===== src/rtl/fir_pkg.sv =====
// Shared types and elaboration-time helpers for the serial FIR filter.
package fir_pkg;

    typedef enum logic [1:0] {
        ST_IDLE,
        ST_MAC,
        ST_ROUND
    } fir_state_e;

    // Width that holds NTAPS full-scale products without overflow.
    function automatic int acc_width(int dw, int cw, int ntaps);
        return dw + cw + $clog2(ntaps);
    endfunction

    function automatic logic [63:0] round_const(int frac);
        return 64'd1 << (frac - 1);
    endfunction

endpackage


===== src/rtl/fir_round_sat.sv =====
// Round-half-up by FRAC bits, then clip the accumulator into the DW-bit output range.
module fir_round_sat
    import fir_pkg::*;
#(
    parameter int DW   = 16,
    parameter int FRAC = 16,
    parameter int AW   = 41
) (
    input  logic signed [AW-1:0] acc_i,
    output logic signed [DW-1:0] data_o,
    output logic                 sat_o
);

    localparam logic [63:0] RC64 = round_const(FRAC);
    localparam logic [AW:0] RC   = RC64[AW:0];

    logic signed [AW:0]      sum;
    logic signed [AW:0]      shifted;
    logic        [AW-DW+1:0] hi;

    always_comb begin
        // One guard bit so adding the rounding constant can never wrap.
        sum     = {acc_i[AW-1], acc_i} + RC;
        shifted = sum >>> FRAC;
        hi      = shifted[AW:DW-1];
        sat_o   = (|hi) && !(&hi);
        if (!sat_o) begin
            data_o = shifted[DW-1:0];
        end else if (shifted[AW]) begin
            data_o = {1'b1, {(DW-1){1'b0}}};
        end else begin
            data_o = {1'b0, {(DW-1){1'b1}}};
        end
    end

endmodule


===== src/rtl/fir_serial.sv =====
// Serial FIR: one multiply-accumulate per cycle over a ring buffer of the last NTAPS samples.
//   state    | meaning
//   ST_IDLE  | ready for a sample; coefficient writes allowed
//   ST_MAC   | accumulating tap k, one tap per cycle
//   ST_ROUND | round/saturate acc into the output registers
module fir_serial
    import fir_pkg::*;
#(
    parameter int NTAPS = 32,
    parameter int DW    = 16,
    parameter int CW    = 20,
    parameter int FRAC  = 16
) (
    input  logic                       clk,
    input  logic                       rst_n,
    input  logic                       in_valid,
    output logic                       in_ready,
    input  logic signed [DW-1:0]       in_data,
    input  logic                       coef_we,
    input  logic [$clog2(NTAPS)-1:0]   coef_addr,
    input  logic signed [CW-1:0]       coef_data,
    output logic                       out_valid,
    output logic signed [DW-1:0]       out_data,
    output logic                       out_sat
);

    localparam int AW  = acc_width(DW, CW, NTAPS);
    localparam int PW  = $clog2(NTAPS);
    localparam int FW  = $clog2(NTAPS + 1);
    localparam int PRW = DW + CW;

    localparam logic [PW-1:0] LAST_K = PW'(NTAPS - 1);
    localparam logic [FW-1:0] FULL   = FW'(NTAPS);
    localparam logic [PW:0]   NT     = (PW + 1)'(NTAPS);

    fir_state_e           state_q, state_d;
    logic [PW-1:0]        k_q, k_d;
    logic [PW-1:0]        wr_ptr_q, wr_ptr_d;
    logic [FW-1:0]        fill_q, fill_d;
    logic signed [AW-1:0] acc_q, acc_d;
    logic                 out_valid_q, out_valid_d;
    logic signed [DW-1:0] out_data_q, out_data_d;
    logic                 out_sat_q, out_sat_d;

    logic signed [DW-1:0] buf_q  [NTAPS];
    logic signed [CW-1:0] coef_q [NTAPS];

    logic                 buf_we;
    logic                 coef_wr;
    logic [PW:0]          idx_wide;
    logic [PW-1:0]        tap_idx;
    logic signed [DW-1:0] x_sel;
    logic signed [CW-1:0] c_sel;
    logic signed [PRW-1:0] prod;
    logic signed [DW-1:0] rs_data;
    logic                 rs_sat;

    fir_round_sat #(
        .DW   (DW),
        .FRAC (FRAC),
        .AW   (AW)
    ) u_round_sat (
        .acc_i  (acc_q),
        .data_o (rs_data),
        .sat_o  (rs_sat)
    );

    // Tap k reads the sample k steps older than the newest one, wrapping modulo NTAPS.
    always_comb begin
        idx_wide = (wr_ptr_q >= k_q) ? {1'b0, wr_ptr_q - k_q}
                                     : {1'b0, wr_ptr_q} + NT - {1'b0, k_q};
        tap_idx  = idx_wide[PW-1:0];
        x_sel    = buf_q[tap_idx];
        c_sel    = coef_q[k_q];
        prod     = PRW'(x_sel) * PRW'(c_sel);
    end

    always_comb begin
        state_d     = state_q;
        k_d         = k_q;
        wr_ptr_d    = wr_ptr_q;
        fill_d      = fill_q;
        acc_d       = acc_q;
        out_valid_d = 1'b0;
        out_data_d  = out_data_q;
        out_sat_d   = out_sat_q;
        in_ready    = 1'b0;
        buf_we      = 1'b0;
        coef_wr     = 1'b0;
        unique case (state_q)
            ST_IDLE: begin
                in_ready = 1'b1;
                if (in_valid) begin
                    buf_we  = 1'b1;
                    acc_d   = '0;
                    k_d     = '0;
                    fill_d  = (fill_q == FULL) ? fill_q : fill_q + FW'(1);
                    state_d = ST_MAC;
                end else if (coef_we && ({1'b0, coef_addr} < NT)) begin
                    coef_wr = 1'b1;
                end
            end
            ST_MAC: begin
                acc_d = acc_q + AW'(prod);
                if (k_q == LAST_K) begin
                    state_d = ST_ROUND;
                end else begin
                    k_d = k_q + PW'(1);
                end
            end
            ST_ROUND: begin
                // Until the ring holds NTAPS real samples the result is discarded.
                if (fill_q == FULL) begin
                    out_valid_d = 1'b1;
                    out_data_d  = rs_data;
                    out_sat_d   = rs_sat;
                end
                wr_ptr_d = (wr_ptr_q == LAST_K) ? '0 : wr_ptr_q + PW'(1);
                state_d  = ST_IDLE;
            end
            default: state_d = ST_IDLE;
        endcase
    end

    always_ff @(posedge clk or negedge rst_n) begin
        if (!rst_n) begin
            state_q     <= ST_IDLE;
            k_q         <= '0;
            wr_ptr_q    <= '0;
            fill_q      <= '0;
            acc_q       <= '0;
            out_valid_q <= 1'b0;
            out_data_q  <= '0;
            out_sat_q   <= 1'b0;
        end else begin
            state_q     <= state_d;
            k_q         <= k_d;
            wr_ptr_q    <= wr_ptr_d;
            fill_q      <= fill_d;
            acc_q       <= acc_d;
            out_valid_q <= out_valid_d;
            out_data_q  <= out_data_d;
            out_sat_q   <= out_sat_d;
        end
    end

    always_ff @(posedge clk or negedge rst_n) begin
        if (!rst_n) begin
            for (int i = 0; i < NTAPS; i++) begin
                buf_q[i]  <= '0;
                coef_q[i] <= '0;
            end
        end else begin
            if (buf_we) begin
                buf_q[wr_ptr_q] <= in_data;
            end
            if (coef_wr) begin
                coef_q[coef_addr] <= coef_data;
            end
        end
    end

    assign out_valid = out_valid_q;
    assign out_data  = out_data_q;
    assign out_sat   = out_sat_q;

endmodule


===== config.mk =====
export PLATFORM = ihp-sg13g2
export DESIGN_NAME = fir_serial
export DESIGN_NICKNAME = d
export VERILOG_FILES = /design/src/rtl/fir_pkg.sv /design/src/rtl/fir_round_sat.sv /design/src/rtl/fir_serial.sv
export SDC_FILE = /design/constraint.sdc
export NUM_CORES = 2
export LEC_CHECK = 0
export BUFFER_PORTS_ARGS = -buffer_cell sg13g2_buf_4
export CORE_ASPECT_RATIO = 0.7
export CORE_MARGIN = 20
export CORE_UTILIZATION = 45
export DETAILED_ROUTE_END_ITERATION = 12
export PLACE_DENSITY = 0.63
export SLEW_MARGIN = 10
export SYNTH_ARGS = -nofsm -noshare
export SYNTH_HDL_FRONTEND = slang
export SYNTH_SLANG_ARGS = --single-unit

===== constraint.sdc =====
create_clock -name clk -period 10.1 [get_ports clk]
set_clock_uncertainty 0.2 [all_clocks]
set_input_delay 1.01 -clock clk [delete_from_list [all_inputs] [get_ports clk]]
set_output_delay 1.01 -clock clk [all_outputs]
set_load 0.1 [all_outputs]

==> impl_metrics.json <==
{
  "die_height_um": 525,
  "clkTransAtPathRegs_ns": 0.03,
  "r2r_setup_slack_ns": 1.33,
  "grt_pass1_vias": 65145,
  "synth_top_area_cell": "dfrbpq_1",
  "crit_path_start_kind": "flop",
  "area_growth_pct": 3.79,
  "period_share_pct": 86.8,
  "cts.htree.levels": 5,
  "ys_types": 40,
  "seq_area_mm2": 0.0602,
  "drt-initial-drc-count": 3662,
  "post-place-ws_ns": 1.40,
  "period_minus_slack_ns": 8.77,
  "cpMaxStageDelayCell": "buf_1",
  "core_mm2": 0.332,
  "avgRoutedWirePerCell_um": 38.6,
  "synth_top_area_share_pct": 39.9,
  "yosysWarnings": 1,
  "dieArea_mm2": 0.384,
  "grt_antenna_before_repair": 1,
  "wl_metal3_um": 177000,
  "r2r_cells": 41,
  "postCtsSetupBuffers": 0,
  "fill_cells": 18541,
  "syn-num-nets": 8643,
  "routed-wl-metal4_um": 10600,
  "ctsHoldBuffers": 0,
  "cts_tree": "built",
  "grtUsageTotal_pct": 11.0,
  "worstHoldPathCells": 2,
  "clock-sinks": 1229,
  "failed_checks": "max-fanout violations",
  "drv_fanout": 1,
  "dp_hpwl_um": 265000,
  "cts_buffers": 203,
  "grt_pass1_wl_um": 499000,
  "max-cap-violations": 0,
  "diodes": 0,
  "slew_headroom_pct": 52.2,
  "drt-total-wl_um": 337000,
  "synth_seq_area_share_pct": 39.9,
  "num-nets-final": 8779,
  "vias_per_cell": 7.22,
  "critPathCaptureType": "flop",
  "grt_max_degree": 17,
  "grt.overflow.total": 0,
  "setup_violations": 0,
  "rsz0062_at_grt": "no",
  "worstPathRequired_ns": 10.18,
  "fin_ws_ns": 1.33,
  "fmax_mhz": 114,
  "ys.flop_type": "dfrbpq_1",
  "ctsResizeCount": 0,
  "final-hold-violation-count": 0,
  "multi_input_area_mm2": 0.0778,
  "start_util_pct": 45.5,
  "synthesis.area_mm2": 0.151,
  "ant_nets": 0,
  "yosysMostFrequentCell": "mux2_1",
  "final_max_slew_viol_count": 0,
  "path_class": "reg -> reg",
  "final_layout_size_suffix_gt1_share_pct": 3.68,
  "firstDrtPassIters": 5,
  "chipWidth_um": 732,
  "num_io_pins": 64,
  "worstMarginPinSlew_ns": 1.20,
  "status": "finished, violations left",
  "synth_common_cells": "1288 x mux2_1, 1229 x dfrbpq_1, 707 x buf_1",
  "metal2Wirelength_um": 149000,
  "synthCells": 8598,
  "cp_common_cell": "buf_1",
  "crit_fanout": 8,
  "cts-root-buf": "buf_16",
  "ys_seq_elements": 1229,
  "rows": 127,
  "avgSynthCellArea_um2": 17.6,
  "crit_path_max_incr_delay_ns": 0.38,
  "synthTopCellsByArea": "dfrbpq_1 40%, mux2_1 15%, mux4_1 5.9%, xnor2_1 5.5%, o21ai_1 3.6%",
  "hold_class": "reg -> reg",
  "port_buffers": 63,
  "cts_max_path_buffers": 4,
  "n_tap_cell": 0,
  "vias": 63121,
  "fin_tns_setup_ns": 0,
  "place.gp.congestion": 0.507,
  "clock_latency_ns": 0.48,
  "drcViolationCount": 0,
  "cp.arrival_ns": 8.84
}
[state kept, by name, indices dropped and copies added (netlist names)]
signal / count
buf_q: 512
out_sat: 1
wr_ptr_q: 5
out_valid: 1
out_data: 16
state_q: 2
acc_q: 41
k_q: 5
coef_q: 640
fill_q: 6
[layout make-up]
type | count | area share [%]
sequential | 1229 | 38.4
timing repair buffer | 1063 | 5.22
clock inverter | 2 | 0.00811
clock buffer | 209 | 6.05
inverter | 174 | 0.611
multi-input combinational | 6063 | 49.7
[through the flow]
| step | hold slack, ns | utilization, % | area, µm² | std cells |
|---|---|---|---|---|
| after floorplan | 0.0538 | - | 151000 | 8598 |
| after global placement | 0.0666 | 44.3 | 147000 | 8529 |
| after detailed placement | 0.0781 | 44.3 | 147000 | 8529 |
| after CTS | 0.0881 | 47.2 | 157000 | 8740 |
| after global routing | 0.0606 | 47.2 | 157000 | 8740 |
| final | 0.0859 | 47.2 | 157000 | 8740 |
[path summary, 6_finish.rpt]
path / from / end
max in group asynchronous: rst_n / buf_q[332]
worst max register to register: k_q[0] / acc_q[40]
worst min register to register: out_sat / out_sat
min in group asynchronous: rst_n / coef_q[384]
worst max-delay path: k_q[0] / acc_q[40]
worst min-delay path: out_sat / out_sat
[worst max-delay path: cells and delay by family, from the launching register on]
family | cells | cell delay, ns
multiplexers | 3 | 0.69
XOR/XNOR | 6 | 1.05
AND/OR/NAND/NOR | 9 | 1.29
AO/OA/AOI/OAI | 13 | 2.00
flip-flops | 1 | 0.27
buffers and inverters | 10 | 3.11
[cell usage in the layout, fill, tap and decap left out, drive strengths merged]
master  Yosys  final
a21o      125    125
a21oi     419    419
a221oi    163    163
a22oi     135    135
and2      177    177
and3       31     31
and4       12     12
buf      1132   1272
dfrbpq   1229   1229
inv       174    176
mux2     1288   1288
mux4      235    235
nand2     656    656
nand2b    196    196
nand3     215    215
nand3b     13     13
nand4      86     86
nor2      566    566
nor2b      80     80
nor3      140    140
nor4       38     38
o21ai     598    598
or2        78     78
or3        49     49
or4        12     12
xnor2     573    573
xor2      178    178
[logic make-up after synthesis]
logic type / count (synthesis) / share of synthesized area (%)
buffers and inverters: 1306 / 8.55
AOI/OAI and AO/OA: 1440 / 9.74
muxes: 1523 / 21.4
DFF: 1229 / 39.9
xor gates and xnor gates: 751 / 7.22
and+or+nand+nor: 2349 / 13.2
[per-layer routing]
layer	GRT usage [%]	up-vias	part of all wire (%)
Metal3	21.1	1698	53
Metal4	0.180	27	3.1
Metal2	22.5	30258	44
Metal1	-	31138	-
Metal5	0.0305	-	0.14
Power is not shown: default switching activity piles up to over one toggle a cycle in this logic, so the estimate is an artifact.
